[src/rtl/overlay_fb_writer_if.sv]
// Bundle of the overlay-stream handshakes and the frame-buffer write port.
// The slave modport is the writer's view; the master modport is the generator/memory side.
interface overlay_fb_writer_if;
    logic        start;
    logic        start_ack;
    logic        done;
    logic        done_ack;
    logic [53:0] din;
    logic        din_valid;
    logic        din_ready;
    logic [17:0] mem_addr;
    logic [31:0] mem_wdata;
    logic [3:0]  mem_wmask;
    logic        mem_wvalid;
    logic        mem_wready;

    modport slave (
        input  start_ack,
        input  done,
        input  din,
        input  din_valid,
        input  mem_wready,
        output start,
        output done_ack,
        output din_ready,
        output mem_addr,
        output mem_wdata,
        output mem_wmask,
        output mem_wvalid
    );

    modport master (
        output start_ack,
        output done,
        output din,
        output din_valid,
        output mem_wready,
        input  start,
        input  done_ack,
        input  din_ready,
        input  mem_addr,
        input  mem_wdata,
        input  mem_wmask,
        input  mem_wvalid
    );
endinterface

[src/rtl/overlay_fb_writer.sv]
// Overlay stream consumer: requests a frame, filters and buffers incoming words in a
// first-word-fall-through FIFO, and issues masked writes to the frame-buffer port.
module overlay_fb_writer #(
    parameter int FIFO_DEPTH = 4,
    parameter int MAX_ADDR   = 63304,
    parameter int CNT_W      = 16
) (
    input  logic                 clock,
    input  logic                 reset,
    input  logic                 enable,
    overlay_fb_writer_if.slave   bus,
    output logic                 frame_done,
    output logic [CNT_W-1:0]     word_count,
    output logic                 frame_err,
    output logic                 addr_err
);

    localparam int                AW         = (FIFO_DEPTH > 2) ? $clog2(FIFO_DEPTH) : 1;
    localparam logic [AW:0]       DEPTH_C    = (AW+1)'(FIFO_DEPTH);
    localparam logic [AW:0]       CNT_ONE_C  = (AW+1)'(1);
    localparam logic [AW-1:0]     PTR_ONE_C  = AW'(1);
    localparam logic [16:0]       MAX_ADDR_C = 17'(MAX_ADDR);
    localparam logic [CNT_W-1:0]  WC_MAX_C   = {CNT_W{1'b1}};
    localparam logic [CNT_W-1:0]  WC_ONE_C   = CNT_W'(1);

    typedef enum logic [2:0] {
        IDLE   = 3'd0,
        REQ    = 3'd1,
        STREAM = 3'd2,
        DRAIN  = 3'd3,
        ACK    = 3'd4
    } state_t;

    typedef struct packed {
        logic [3:0]  mask;
        logic [17:0] addr;
        logic [31:0] data;
    } entry_t;

    state_t             state_q, state_d;
    logic               start_q, start_d;
    logic               done_ack_q, done_ack_d;
    logic               frame_done_q, frame_done_d;
    logic [CNT_W-1:0]   word_count_q, word_count_d;
    logic               frame_err_q, frame_err_d;
    logic               addr_err_q, addr_err_d;
    logic               first_seen_q, first_seen_d;
    logic               cur_frame_q, cur_frame_d;

    entry_t             fifo_mem_q [FIFO_DEPTH];
    entry_t             fifo_mem_d [FIFO_DEPTH];
    logic [AW-1:0]      wr_ptr_q, wr_ptr_d;
    logic [AW-1:0]      rd_ptr_q, rd_ptr_d;
    logic [AW:0]        count_q, count_d;

    logic               fifo_full_s;
    logic               fifo_empty_s;
    logic               din_ready_s;
    logic               accept_s;
    logic               push_s;
    logic               pop_s;
    logic               addr_bad_s;
    logic [3:0]         in_mask_s;
    logic               in_frame_s;
    logic [16:0]        in_addr_s;
    logic [31:0]        in_pixel_s;
    logic               frame_entry_s;
    entry_t             head_s;

    // Input word decode, handshake qualification and filtering.
    always_comb begin
        in_mask_s    = bus.din[53:50];
        in_frame_s   = bus.din[49];
        in_addr_s    = bus.din[48:32];
        in_pixel_s   = bus.din[31:0];
        fifo_full_s  = (count_q == DEPTH_C);
        fifo_empty_s = (count_q == {(AW+1){1'b0}});
        din_ready_s  = (state_q == STREAM) && !fifo_full_s;
        accept_s     = din_ready_s && bus.din_valid;
        addr_bad_s   = (in_addr_s > MAX_ADDR_C);
        push_s       = accept_s && !addr_bad_s && (in_mask_s != 4'd0);
        pop_s        = !fifo_empty_s && bus.mem_wready;
        head_s       = fifo_mem_q[rd_ptr_q];
    end

    // Frame sequencing FSM next state and registered handshake outputs.
    always_comb begin
        state_d = state_q;
        case (state_q)
            IDLE: begin
                if (enable) begin
                    state_d = REQ;
                end else begin
                    state_d = IDLE;
                end
            end
            REQ: begin
                if (bus.start_ack) begin
                    state_d = STREAM;
                end else begin
                    state_d = REQ;
                end
            end
            STREAM: begin
                if (bus.done) begin
                    state_d = DRAIN;
                end else begin
                    state_d = STREAM;
                end
            end
            DRAIN: begin
                // An empty FIFO also means no write is outstanding on the memory port.
                if (fifo_empty_s) begin
                    state_d = ACK;
                end else begin
                    state_d = DRAIN;
                end
            end
            ACK: begin
                if (!bus.done) begin
                    state_d = IDLE;
                end else begin
                    state_d = ACK;
                end
            end
            default: begin
                state_d = IDLE;
            end
        endcase

        start_d       = (state_d == REQ);
        done_ack_d    = (state_d == ACK);
        frame_done_d  = (state_q == ACK) && !bus.done;
        frame_entry_s = (state_q == IDLE) && (state_d == REQ);
    end

    // Per-frame bookkeeping: written-word counter, frame tracking and sticky errors.
    always_comb begin
        word_count_d = word_count_q;
        first_seen_d = first_seen_q;
        cur_frame_d  = cur_frame_q;
        frame_err_d  = frame_err_q;
        addr_err_d   = addr_err_q;

        if (frame_entry_s) begin
            word_count_d = {CNT_W{1'b0}};
            first_seen_d = 1'b0;
        end else begin
            if (pop_s && (word_count_q != WC_MAX_C)) begin
                word_count_d = word_count_q + WC_ONE_C;
            end else begin
                word_count_d = word_count_q;
            end
            if (accept_s) begin
                first_seen_d = 1'b1;
            end else begin
                first_seen_d = first_seen_q;
            end
        end

        // The frame check covers every accepted word, including ones later filtered out.
        if (accept_s && !first_seen_q) begin
            cur_frame_d = in_frame_s;
        end else if (accept_s && (in_frame_s != cur_frame_q)) begin
            frame_err_d = 1'b1;
        end else begin
            cur_frame_d = cur_frame_q;
        end

        if (accept_s && addr_bad_s) begin
            addr_err_d = 1'b1;
        end else begin
            addr_err_d = addr_err_q;
        end
    end

    // FIFO pointer, occupancy and storage update.
    always_comb begin
        fifo_mem_d = fifo_mem_q;
        wr_ptr_d   = wr_ptr_q;
        rd_ptr_d   = rd_ptr_q;
        count_d    = count_q;

        if (push_s) begin
            fifo_mem_d[wr_ptr_q] = '{mask: in_mask_s, addr: {in_frame_s, in_addr_s}, data: in_pixel_s};
            wr_ptr_d             = wr_ptr_q + PTR_ONE_C;
        end else begin
            wr_ptr_d = wr_ptr_q;
        end

        if (pop_s) begin
            rd_ptr_d = rd_ptr_q + PTR_ONE_C;
        end else begin
            rd_ptr_d = rd_ptr_q;
        end

        case ({push_s, pop_s})
            2'b10:   count_d = count_q + CNT_ONE_C;
            2'b01:   count_d = count_q - CNT_ONE_C;
            default: count_d = count_q;
        endcase
    end

    // Control and status registers with synchronous reset.
    always_ff @(posedge clock) begin
        if (reset) begin
            state_q      <= IDLE;
            start_q      <= 1'b0;
            done_ack_q   <= 1'b0;
            frame_done_q <= 1'b0;
            word_count_q <= {CNT_W{1'b0}};
            frame_err_q  <= 1'b0;
            addr_err_q   <= 1'b0;
            first_seen_q <= 1'b0;
            cur_frame_q  <= 1'b0;
            wr_ptr_q     <= {AW{1'b0}};
            rd_ptr_q     <= {AW{1'b0}};
            count_q      <= {(AW+1){1'b0}};
        end else begin
            state_q      <= state_d;
            start_q      <= start_d;
            done_ack_q   <= done_ack_d;
            frame_done_q <= frame_done_d;
            word_count_q <= word_count_d;
            frame_err_q  <= frame_err_d;
            addr_err_q   <= addr_err_d;
            first_seen_q <= first_seen_d;
            cur_frame_q  <= cur_frame_d;
            wr_ptr_q     <= wr_ptr_d;
            rd_ptr_q     <= rd_ptr_d;
            count_q      <= count_d;
        end
    end

    // FIFO data storage; contents are only meaningful below the occupancy count.
    always_ff @(posedge clock) begin
        fifo_mem_q <= fifo_mem_d;
    end

    assign bus.start      = start_q;
    assign bus.done_ack   = done_ack_q;
    assign bus.din_ready  = din_ready_s;
    assign bus.mem_wvalid = !fifo_empty_s;
    assign bus.mem_addr   = head_s.addr;
    assign bus.mem_wdata  = head_s.data;
    assign bus.mem_wmask  = head_s.mask;
    assign frame_done     = frame_done_q;
    assign word_count     = word_count_q;
    assign frame_err      = frame_err_q;
    assign addr_err       = addr_err_q;

endmodule

[src/flat_wrapper.sv]
// flat-port wrapper written by rule: the top's interface ports become plain ports
module overlay_fb_writer_flat 
#(
    parameter int FIFO_DEPTH = 4,
    parameter int MAX_ADDR   = 63304,
    parameter int CNT_W      = 16
)
  (clock, reset, enable, frame_done, word_count, frame_err, addr_err, bus_start_ack, bus_done, bus_din, bus_din_valid, bus_mem_wready, bus_start, bus_done_ack, bus_din_ready, bus_mem_addr, bus_mem_wdata, bus_mem_wmask, bus_mem_wvalid);
  overlay_fb_writer_if bus_i ();
  input  logic clock;
  input  logic reset;
  input  logic enable;
  output logic frame_done;
  output logic [CNT_W-1:0] word_count;
  output logic frame_err;
  output logic addr_err;
  input wire logic [$bits(bus_i.start_ack)-1:0] bus_start_ack;
  input wire logic [$bits(bus_i.done)-1:0] bus_done;
  input wire logic [$bits(bus_i.din)-1:0] bus_din;
  input wire logic [$bits(bus_i.din_valid)-1:0] bus_din_valid;
  input wire logic [$bits(bus_i.mem_wready)-1:0] bus_mem_wready;
  output wire logic [$bits(bus_i.start)-1:0] bus_start;
  output wire logic [$bits(bus_i.done_ack)-1:0] bus_done_ack;
  output wire logic [$bits(bus_i.din_ready)-1:0] bus_din_ready;
  output wire logic [$bits(bus_i.mem_addr)-1:0] bus_mem_addr;
  output wire logic [$bits(bus_i.mem_wdata)-1:0] bus_mem_wdata;
  output wire logic [$bits(bus_i.mem_wmask)-1:0] bus_mem_wmask;
  output wire logic [$bits(bus_i.mem_wvalid)-1:0] bus_mem_wvalid;
  assign bus_i.start_ack = bus_start_ack;
  assign bus_i.done = bus_done;
  assign bus_i.din = bus_din;
  assign bus_i.din_valid = bus_din_valid;
  assign bus_i.mem_wready = bus_mem_wready;
  assign bus_start = bus_i.start;
  assign bus_done_ack = bus_i.done_ack;
  assign bus_din_ready = bus_i.din_ready;
  assign bus_mem_addr = bus_i.mem_addr;
  assign bus_mem_wdata = bus_i.mem_wdata;
  assign bus_mem_wmask = bus_i.mem_wmask;
  assign bus_mem_wvalid = bus_i.mem_wvalid;
  overlay_fb_writer #(.FIFO_DEPTH(FIFO_DEPTH), .MAX_ADDR(MAX_ADDR), .CNT_W(CNT_W)) u_core (.clock(clock), .reset(reset), .enable(enable), .bus(bus_i), .frame_done(frame_done), .word_count(word_count), .frame_err(frame_err), .addr_err(addr_err));
endmodule
[config.mk]
export PLATFORM = ihp-sg13g2
export DESIGN_NAME = overlay_fb_writer_flat
export DESIGN_NICKNAME = d
export VERILOG_FILES = /design/src/rtl/overlay_fb_writer_if.sv /design/src/rtl/overlay_fb_writer.sv /design/src/flat_wrapper.sv
export SDC_FILE = /design/constraint.sdc
export NUM_CORES = 1
export LEC_CHECK = 0
export BUFFER_PORTS_ARGS = -buffer_cell sg13g2_buf_2
export CORE_MARGIN = 20
export CORE_UTILIZATION = 53
export DETAILED_ROUTE_END_ITERATION = 7
export PLACE_DENSITY = 0.74
export SYNTH_ARGS = -nofsm -noshare
export SYNTH_HDL_FRONTEND = slang
export SYNTH_SLANG_ARGS = --single-unit
[constraint.sdc]
create_clock -name clock -period 2.3 [get_ports clock]
set_clock_uncertainty 0.1 [all_clocks]
set_input_delay 0.115 -clock clock [delete_from_list [all_inputs] [get_ports clock]]
set_output_delay 0.115 -clock clock [all_outputs]
set_load 0.05 [all_outputs]
==> impl_metrics.tcl, run 1 <==
set metrics [dict create \
    drv_fanout 0 \
    vias 6633 \
    grt_pass1_wl_um 52100 \
    metal2_length_um 18300 \
    fin_util 0.684 \
    p_leak_nw 936 \
    post-place-cells 1114 \
    totalWireLength_um 33700 \
    synthTopCellsByArea "dfrbpq_1, mux2_1, mux4_1, buf_4, nor2_1" \
    taps 0 \
    synthTopCellsByCount "dfrbpq_1, mux2_1, mux4_1, nor2_1, buf_4" \
    slew_headroom 0.847 \
    track_usage 0.0800 \
    final_antenna_net_count 0 \
    whs_path_depth 5 \
    io_pins 138 \
    firstDrtPassIters 4 \
    seq_power_share 0.562 \
    clk_latency_ns 0.29 \
    reg2reg_to "u_core.fifo_mem_q[138]$_DFFE_PP_" \
    register_area_sq_um 12100 \
    yosys_warnings 1 \
    antenna_found_initial 0 \
    timing.final.crit_share 0.905 \
    die_x_um 236 \
    yosysUniqueCellTypes 32 \
    report.final.setup_viol 0 \
    p_int_mw 9.21 \
    startpoint_type "input pin" \
    worstRegToRegCells 8 \
    grt_max_degree 9 \
    wl_metal4_um 489 \
    multiInputGateArea_sq_um 7380 \
    n_antenna_cell 0 \
    ctsResizeCount 0 \
    viasPerCell 5.46 \
    crit_arrival_ns 2.15 \
    syn-cell-area_sq_um 20300 \
    max_slew.worst_pin.slew_ns 0.385 \
    cts_tree "built" \
    h-tree-depth 3 \
    ys_seq_area_frac 0.600 \
    final.setup.tns_ns 0 \
    yosysMostFrequentCell "dfrbpq_1" \
    rsz0062_at_grt "false" \
    fillers 1601 \
    hold_path_class "in -> reg" \
    grt-ovfl-total 0 \
    whs_ns 0.0341 \
    initialDrtViolationCount 267 \
    status "complete, no violations" \
    synth_seq_cells 248 \
    drive_gt1_frac 0.170 \
    max_cap_violations 0 \
    clkTransAtPathRegs_ns 0.03 \
    dp_hpwl_um 25000 \
    cts.sinks 248 \
    final_cells 1215 \
    cts-root-buf "buf_8" \
    worstSetupEndpoint "u_core.fifo_mem_q[138]$_DFFE_PP_" \
    required_ns 2.37 \
    r2r_setup_slack_ns 0.30 \
    postCtsSetupBuffers 0 \
    dr_wl_metal3_um 14800 \
    syn_inst 724 \
    io_buffers 137 \
    peakVddDrop_uv 10200 \
    netlist.area_leader.share 0.600 \
    finalHoldViolCount 0 \
    syn2layout_area_growth_pct 27.2 \
    p_sw_frac 0.189 \
    path_max_fanout 8 \
    routabilityCongestion 0.516 \
    drcViolationCount 0 \
    cts_made_buffers 40 \
    wl_per_cell_um 27.7 \
    drv_slew 0 \
    grt_pass1_vias 7471 \
    yosysTopAreaCell "dfrbpq_1" \
    path_class "in -> reg" \
    die_h_um 236 \
    fmax_mhz 481 \
    power.switching_mw 2.15 \
    power.density_nw_per_um2 441 \
    min_period_ns 2.08 \
    core.rowCount 51 \
    power_frac_comb 0.127 \
    synth-main-ff-cell "dfrbpq_1" \
    fin_nets 1277 \
    r2r-start "u_core.bus.done_ack$_SDFF_PP0_" \
    dieArea_sq_um 55500 \
    start_util 0.538 \
    cp-startpoint "bus_din[32]" \
    pwr-share-clk 0.311 \
    critPathCaptureType "flip-flop" \
    clockBufferDepth 3 \
    core_sq_um 37700 \
    syn_area_per_cell_sq_um 28.0 \
]
==> stage by stage <==
stage	area, sq um	power [mW]	setup slack [ns]
4_1_cts	25800	11.4	0.204
3_3_place_gp	23100	7.81	0.321
2_1_floorplan	22100	7.41	0.609
3_5_place_dp	23100	7.82	0.263
6_report	25800	11.4	0.219
5_1_grt	25800	11.7	0.103
==> power groups by stage <==
| stage | clock (mW) | sequential [mW] | combinational [mW] |
|---|---|---|---|
| floorplan | 0 | 6.39 | 1.02 |
| global placement | 0 | 6.43 | 1.38 |
| detailed placement | 0 | 6.43 | 1.39 |
| CTS | 3.58 | 6.39 | 1.46 |
| global route | 3.72 | 6.41 | 1.54 |
| finish | 3.53 | 6.39 | 1.45 |
==> kinds of logic after synthesis <==
logic type | synth area share
other | 0.000358
XOR/XNOR | 0.0129
flip-flops | 0.600
multiplexers | 0.291
buffers and inverters | 0.0357
AND/OR/NAND/NOR | 0.0493
AO/OA/AOI/OAI | 0.0107
==> how the worst min path moves through the flow <==
stage,from,end,slack [ns]
floorplan,bus_done,u_core.frame_done$_SDFF_PP0_,0.07
detailed placement,bus_done,u_core.frame_done$_SDFF_PP0_,0.16
global route,bus_mem_wready,u_core.rd_ptr_q[1]$_SDFFE_PP0P_,0.04
CTS,bus_din_valid,u_core.first_seen_q$_SDFFE_PP0P_,0.01
finish,bus_din_valid,u_core.first_seen_q$_SDFFE_PP0P_,0.03
global placement,bus_done,u_core.frame_done$_SDFF_PP0_,0.16
==> registers in the layout, summed over array words and instances, names as in the netlist <==
| name | cells |
|---|---|
| u_core.fifo_mem_q | 216 |
| u_core.word_count | 16 |
| u_core.count_q | 3 |
| u_core.rd_ptr_q | 2 |
| u_core.state_q | 2 |
| u_core.wr_ptr_q | 2 |
| u_core.addr_err | 1 |
| u_core.bus.done_ack | 1 |
| u_core.bus.start | 1 |
| u_core.cur_frame_q | 1 |
| u_core.first_seen_q | 1 |
| u_core.frame_done | 1 |
| u_core.frame_err | 1 |
==> layout make-up <==
type,count,area share
clock buffers,41,0.0646
inverters,8,0.00169
multi-input cells,414,0.286
flip-flops and latches,248,0.472
tie cells,248,0.0699
repair buffers,256,0.106
==> layout by cell type (no fill, tap or decap), drive strengths merged, types with 2 or more instances in the layout <==
master | Yosys | final
xnor2 | 5 | 5
nor4 | 2 | 2
mux2 | 212 | 212
tiehi | 1 | 248
or2 | 5 | 5
xor2 | 13 | 13
dfrbpq | 248 | 248
dlygate4sd3 | 0 | 60
nand4 | 6 | 6
nor3 | 11 | 11
or3 | 3 | 3
o21ai | 10 | 10
a21oi | 11 | 11
nor2b | 5 | 5
nand2b | 4 | 4
and2 | 9 | 9
nand2 | 12 | 12
buf | 53 | 237
nor2 | 31 | 31
inv | 8 | 8
nand3b | 2 | 2
and4 | 3 | 3
mux4 | 54 | 54
nand3 | 12 | 12
==> critical path: stages <==
cell           delay (ns)
dlygate4sd3_1        0.36
buf_2                0.10
or3_1                0.16
a221oi_1             0.23
o21ai_1              0.14
or2_1                0.21
nor3_2               0.32
buf_8                0.18
buf_2                0.15
mux2_1               0.19
==> what timing repair did <==
action,in CTS,in global routing
setup endpoints to repair,0,0
hold buffers,60,0
hold endpoints to repair,220,0
==> layer usage <==
layer	global-route usage	up-vias	part of all wire
Metal1	-	3629	-
Metal2	0.198	2941	0.54
Metal3	0.129	63	0.44
Metal4	0	0	0.015
Metal5	0	-	0
Power figures use the tool's default switching activity.
==> inputs of run 2 (changes only) <==
--- a/config.mk
+++ b/config.mk
@@ -6,10 +6,12 @@
 export NUM_CORES = 1
 export LEC_CHECK = 0
 export BUFFER_PORTS_ARGS = -buffer_cell sg13g2_buf_2
+export CELL_PAD_IN_SITES_DETAIL_PLACEMENT = 1
+export CELL_PAD_IN_SITES_GLOBAL_PLACEMENT = 1
 export CORE_MARGIN = 20
 export CORE_UTILIZATION = 53
 export DETAILED_ROUTE_END_ITERATION = 7
-export PLACE_DENSITY = 0.74
+export PLACE_DENSITY = 0.84
 export SYNTH_ARGS = -nofsm -noshare
 export SYNTH_HDL_FRONTEND = slang
 export SYNTH_SLANG_ARGS = --single-unit
==> run 2 against run 1 <==
- non-clock buffer count unchanged
- sequential power about the same
- critical endpoint is now u_core.fifo_mem_q[5]$_DFFE_PP_
- first-iteration DRC count increased by 24%
- register-to-register slack improved by 0.02 ns
- cell area about the same
- clock power about the same
- die area unchanged
- core utilization decreased by 0.067 points
- total power increased by 0.42%
==> impl_metrics.tcl, run 2 (same netlist as run 1, synthesis figures left out) <==
set metrics [dict create \
    antenna_found_initial 0 \
    report.final.setup_viol 0 \
    cts.sinks 248 \
    dr_wl_metal3_um 15700 \
    drcViolationCount 0 \
    path_max_fanout 8 \
    critPathCaptureType "flip-flop" \
    core_sq_um 37700 \
    start_util 0.538 \
    final.setup.tns_ns 0 \
    vias 6742 \
    place_area_sq_um 23100 \
    initialDrtViolationCount 331 \
    total_power_mw 11.4 \
    wl_per_cell_um 30.7 \
    peakVddDrop_uv 5600 \
    n_antenna_cell 0 \
    viasPerCell 5.55 \
    fin_nets 1277 \
    min_period_ns 2.17 \
    clockBufferDepth 3 \
    clkTransAtPathRegs_ns 0.03 \
    fmax_mhz 462 \
    grt_pass1_vias 7768 \
    largest_reg_flops 216 \
    p_leak_nw 820 \
    die_h_um 236 \
    fin_area_sq_um 25700 \
    io_pins 138 \
    drive_gt1_frac 0.174 \
    drv_fanout 0 \
    postCtsSetupBuffers 0 \
    taps 0 \
    grt-ovfl-total 0 \
    dp_hpwl_um 27000 \
    max_slew.worst_pin.slew_ns 0.440 \
    routabilityCongestion 0.520 \
    status "complete, no violations" \
    hold_path_class "in -> reg" \
    syn2layout_area_growth_pct 27.0 \
    clk_latency_ns 0.29 \
    track_usage 0.0892 \
    timing.final.crit_share 0.942 \
    ctsResizeCount 0 \
    dieArea_sq_um 55500 \
    final_cell_mix "dfrbpq_1, tiehi, mux2_1" \
    regMostFlops "u_core.fifo_mem_q" \
    finalHoldViolCount 0 \
    io_buffers 137 \
    die_x_um 236 \
    grt_max_degree 9 \
    drv_slew 0 \
    startpoint_type "input pin" \
    fillers 1994 \
    firstDrtPassIters 4 \
    path_class "in -> reg" \
    totalWireLength_um 37400 \
    max_cap_violations 0 \
    grt_pass1_wl_um 57300 \
    cts_tree "built" \
    metal2_length_um 21400 \
    wl_metal4_um 219 \
    cts-root-buf "buf_8" \
    h-tree-depth 3 \
    crit_arrival_ns 2.24 \
    core.rowCount 51 \
    required_ns 2.37 \
    rsz0062_at_grt "false" \
    cts_made_buffers 40 \
    final_antenna_net_count 0 \
    power.density_nw_per_um2 443 \
    slew_headroom 0.825 \
]
run 2: per-layer routing:
metal,global-route usage,share of wire,up-vias
Metal5,0,0,-
Metal4,0,0.0059,0
Metal3,0.136,0.42,34
Metal2,0.231,0.57,3075
Metal1,-,-,3633
run 2: per-stage QoR:
stage                     setup slack, ns   util  instances  hold slack [ns]
after floorplan                     0.609      -        971           0.0737
after CTS                           0.113  0.683       1215           0.0180
final                               0.133  0.683       1215           0.0363
after global routing              0.00730  0.683       1215           0.0342
after global placement              0.244  0.614       1116            0.155
after detailed placement            0.194  0.614       1116            0.160
run 2: timing repair:
item                                    in CTS  in global routing
hold buffers                                58                  0
endpoints found under the hold margin      217                  0
endpoints found under the setup margin       0                  0
run 2: layout make-up:
type | count | area, sq um | share of cell area
clock buffers | 41 | 1660 | 0.0646
inverters | 8 | 43.5 | 0.00169
multi-input cells | 414 | 7380 | 0.287
flip-flops and latches | 248 | 12100 | 0.472
tie cells | 248 | 1800 | 0.0699
repair buffers | 256 | 2700 | 0.105
run 2: critical path, cell delays in order:
cell	delay, ns
dlygate4sd3_1	0.37
buf_2	0.10
or3_1	0.17
a221oi_1	0.20
o21ai_1	0.24
or2_1	0.25
nor3_2	0.14
buf_1	0.15
buf_1	0.26
mux2_1	0.24
run 2: worst paths after layout:
check / startpoint / slack [ns] / end / depth (start not counted)
max: bus_din[32] / 0.13 / u_core.fifo_mem_q[5]$_DFFE_PP_ / 10
min: bus_mem_wready / 0.04 / u_core.rd_ptr_q[1]$_SDFFE_PP0P_ / 4
max reg2reg: u_core.bus.done_ack$_SDFF_PP0_ / 0.32 / u_core.fifo_mem_q[5]$_DFFE_PP_ / 8
min reg2reg: u_core.fifo_mem_q[156]$_DFFE_PP_ / 0.18 / u_core.fifo_mem_q[156]$_DFFE_PP_ / 1
run 2: where the power goes:
group	switching, mW	internal (mW)
registers	0.113	6.28
clock network	1.25	2.31
logic	0.836	0.627
total	2.19	9.21
==> inputs of run 3 (changes only) <==
--- a/config.mk
+++ b/config.mk
@@ -12,6 +12,7 @@
 export CORE_UTILIZATION = 53
 export DETAILED_ROUTE_END_ITERATION = 7
 export PLACE_DENSITY = 0.84
+export REMOVE_ABC_BUFFERS = 1
 export SYNTH_ARGS = -nofsm -noshare
 export SYNTH_HDL_FRONTEND = slang
 export SYNTH_SLANG_ARGS = --single-unit
==> run 3 against run 2 <==
- count of clock-buffer cells in the layout did not move
- setup slack improved by 0.072 ns
- first-iteration DRC count is 20% lower
- die area unchanged
- clock power barely moved
- global-route usage grew 0.20 points
- largest cell class unchanged
- register-to-register slack barely moved
- sequential cell count unchanged
- sequential power is essentially flat
- routed wire length is 3.2% higher
- total power up 0.29%
- via count is 1.3% higher
==> impl_metrics.tcl, run 3 (same netlist as run 1, synthesis figures left out) <==
set metrics [dict create \
    drv_fanout 0 \
    register_area_sq_um 12100 \
    die_h_um 236 \
    viasPerCell 5.62 \
    totalWireLength_um 38500 \
    track_usage 0.0912 \
    syn2layout_area_growth_pct 27.4 \
    fmax_mhz 477 \
    fillers 1981 \
    cts-root-buf "buf_8" \
    dieArea_sq_um 55500 \
    drcViolationCount 0 \
    core_sq_um 37700 \
    final_cell_mix "dfrbpq_1, tiehi, mux2_1" \
    io_buffers 137 \
    clk_latency_ns 0.30 \
    final_antenna_net_count 0 \
    max_cap_violations 0 \
    cts_made_buffers 40 \
    n_antenna_cell 0 \
    grt_max_degree 9 \
    status "complete, no violations" \
    clkTransAtPathRegs_ns 0.02 \
    multiInputGateArea_sq_um 7380 \
    slew_headroom 0.845 \
    drive_gt1_frac 0.170 \
    rsz0062_at_grt "false" \
    hold_path_class "in -> reg" \
    power.switching_mw 2.23 \
    power.density_nw_per_um2 443 \
    io_pins 138 \
    min_period_ns 2.09 \
    fin_util 0.686 \
    clockBufferDepth 3 \
    dp_hpwl_um 27300 \
    firstDrtPassIters 4 \
    critPathMaxStageDelay_ns 0.37 \
    vias 6829 \
    regMostFlops "u_core.fifo_mem_q" \
    startpoint_type "input pin" \
    grt_pass1_vias 7734 \
    p_int_mw 9.21 \
    core.rowCount 51 \
    path_cells "dlygate4sd3_1, buf_2, or2_1, a221oi_1, o21ai_1, or2_1, nor3_2, buf_8, buf_1, mux2_1" \
    power_frac_comb 0.129 \
    path_max_fanout 8 \
    cts_tree "built" \
    largest_reg_flops 216 \
    timing.final.crit_share 0.911 \
    fin_nets 1277 \
    drv_slew 0 \
    start_util 0.538 \
    seq_power_share 0.559 \
    max_slew.worst_pin.slew_ns 0.390 \
    initialDrtViolationCount 265 \
    cts.sinks 248 \
    h-tree-depth 3 \
    ctsResizeCount 0 \
    place_area_sq_um 23200 \
    p_sw_frac 0.195 \
    taps 0 \
    grt_pass1_wl_um 58100 \
    path_class "in -> reg" \
    report.final.setup_viol 0 \
    required_ns 2.37 \
    crit_top_cell "or2_1" \
    grt-ovfl-total 0 \
    p_leak_nw 817 \
    crit_slowest_cell "dlygate4sd3_1" \
    critPathCaptureType "flip-flop" \
    finalHoldViolCount 0 \
    routabilityCongestion 0.503 \
    antenna_found_initial 0 \
    fin_area_sq_um 25800 \
    wl_per_cell_um 31.7 \
    die_x_um 236 \
    crit_arrival_ns 2.16 \
    peakVddDrop_uv 7400 \
    pwr-share-clk 0.312 \
]
[run 3: path summary, 6_finish.rpt]
kind / from / endpoint / slack [ns] / cells after the start
max: bus_din[37] / u_core.fifo_mem_q[67]$_DFFE_PP_ / 0.21 / 10
min: bus_mem_wready / u_core.rd_ptr_q[1]$_SDFFE_PP0P_ / 0.05 / 4
max reg2reg: u_core.bus.done_ack$_SDFF_PP0_ / u_core.fifo_mem_q[67]$_DFFE_PP_ / 0.32 / 8
min reg2reg: u_core.fifo_mem_q[210]$_DFFE_PP_ / u_core.fifo_mem_q[210]$_DFFE_PP_ / 0.19 / 1
[run 3: power by group through the flow]
stage	combinational [mW]	clock [mW]	sequential [mW]
floorplan	1.01	0	6.40
global placement	1.39	0	6.43
finish	1.48	3.57	6.40
CTS	1.49	3.59	6.39
detailed placement	1.41	0	6.44
global route	1.57	3.74	6.42
[run 3: what timing repair did]
action / in CTS / in global routing
hold buffers: 60 / 0
endpoints found under the hold margin: 220 / 0
setup buffers: 0 / 0
[run 3: area by class of cell]
| cell class | instances | share of cell area |
|---|---|---|
| tie cells | 248 | 0.0697 |
| inverters | 8 | 0.00169 |
| multi-input cells | 414 | 0.286 |
| clock buffers | 41 | 0.0644 |
| flip-flops and latches | 248 | 0.471 |
| repair buffers | 256 | 0.108 |
[run 3: worst max-delay path, delay by kind of cell]
family          cells  cell delay, ns
buf+inv             4            0.86
simple gates        3            0.52
compound gates      2            0.43
mux                 1            0.24
[run 3: per-stage QoR]
stage / setup WS (ns) / total power [mW] / cells / setup TNS, ns / hold WS (ns)
5_1_grt: 0.0628 / 11.7 / 1215 / 0 / 0.0413
3_5_place_dp: 0.272 / 7.84 / 1114 / 0 / 0.162
6_report: 0.205 / 11.4 / 1215 / 0 / 0.0464
2_1_floorplan: -0.519 / 7.41 / 918 / -96.22 / 0.0677
4_1_cts: 0.203 / 11.5 / 1215 / 0 / 0.0273
3_3_place_gp: 0.308 / 7.82 / 1114 / 0 / 0.164
[run 3: routing by layer]
layer / wire [um] / up-vias / global-route usage
Metal4: 209 / 0 / 0.000554
Metal3: 15700 / 32 / 0.135
Metal1: - / 3624 / -
Metal2: 22600 / 3173 / 0.241
Metal5: 0 / - / 0
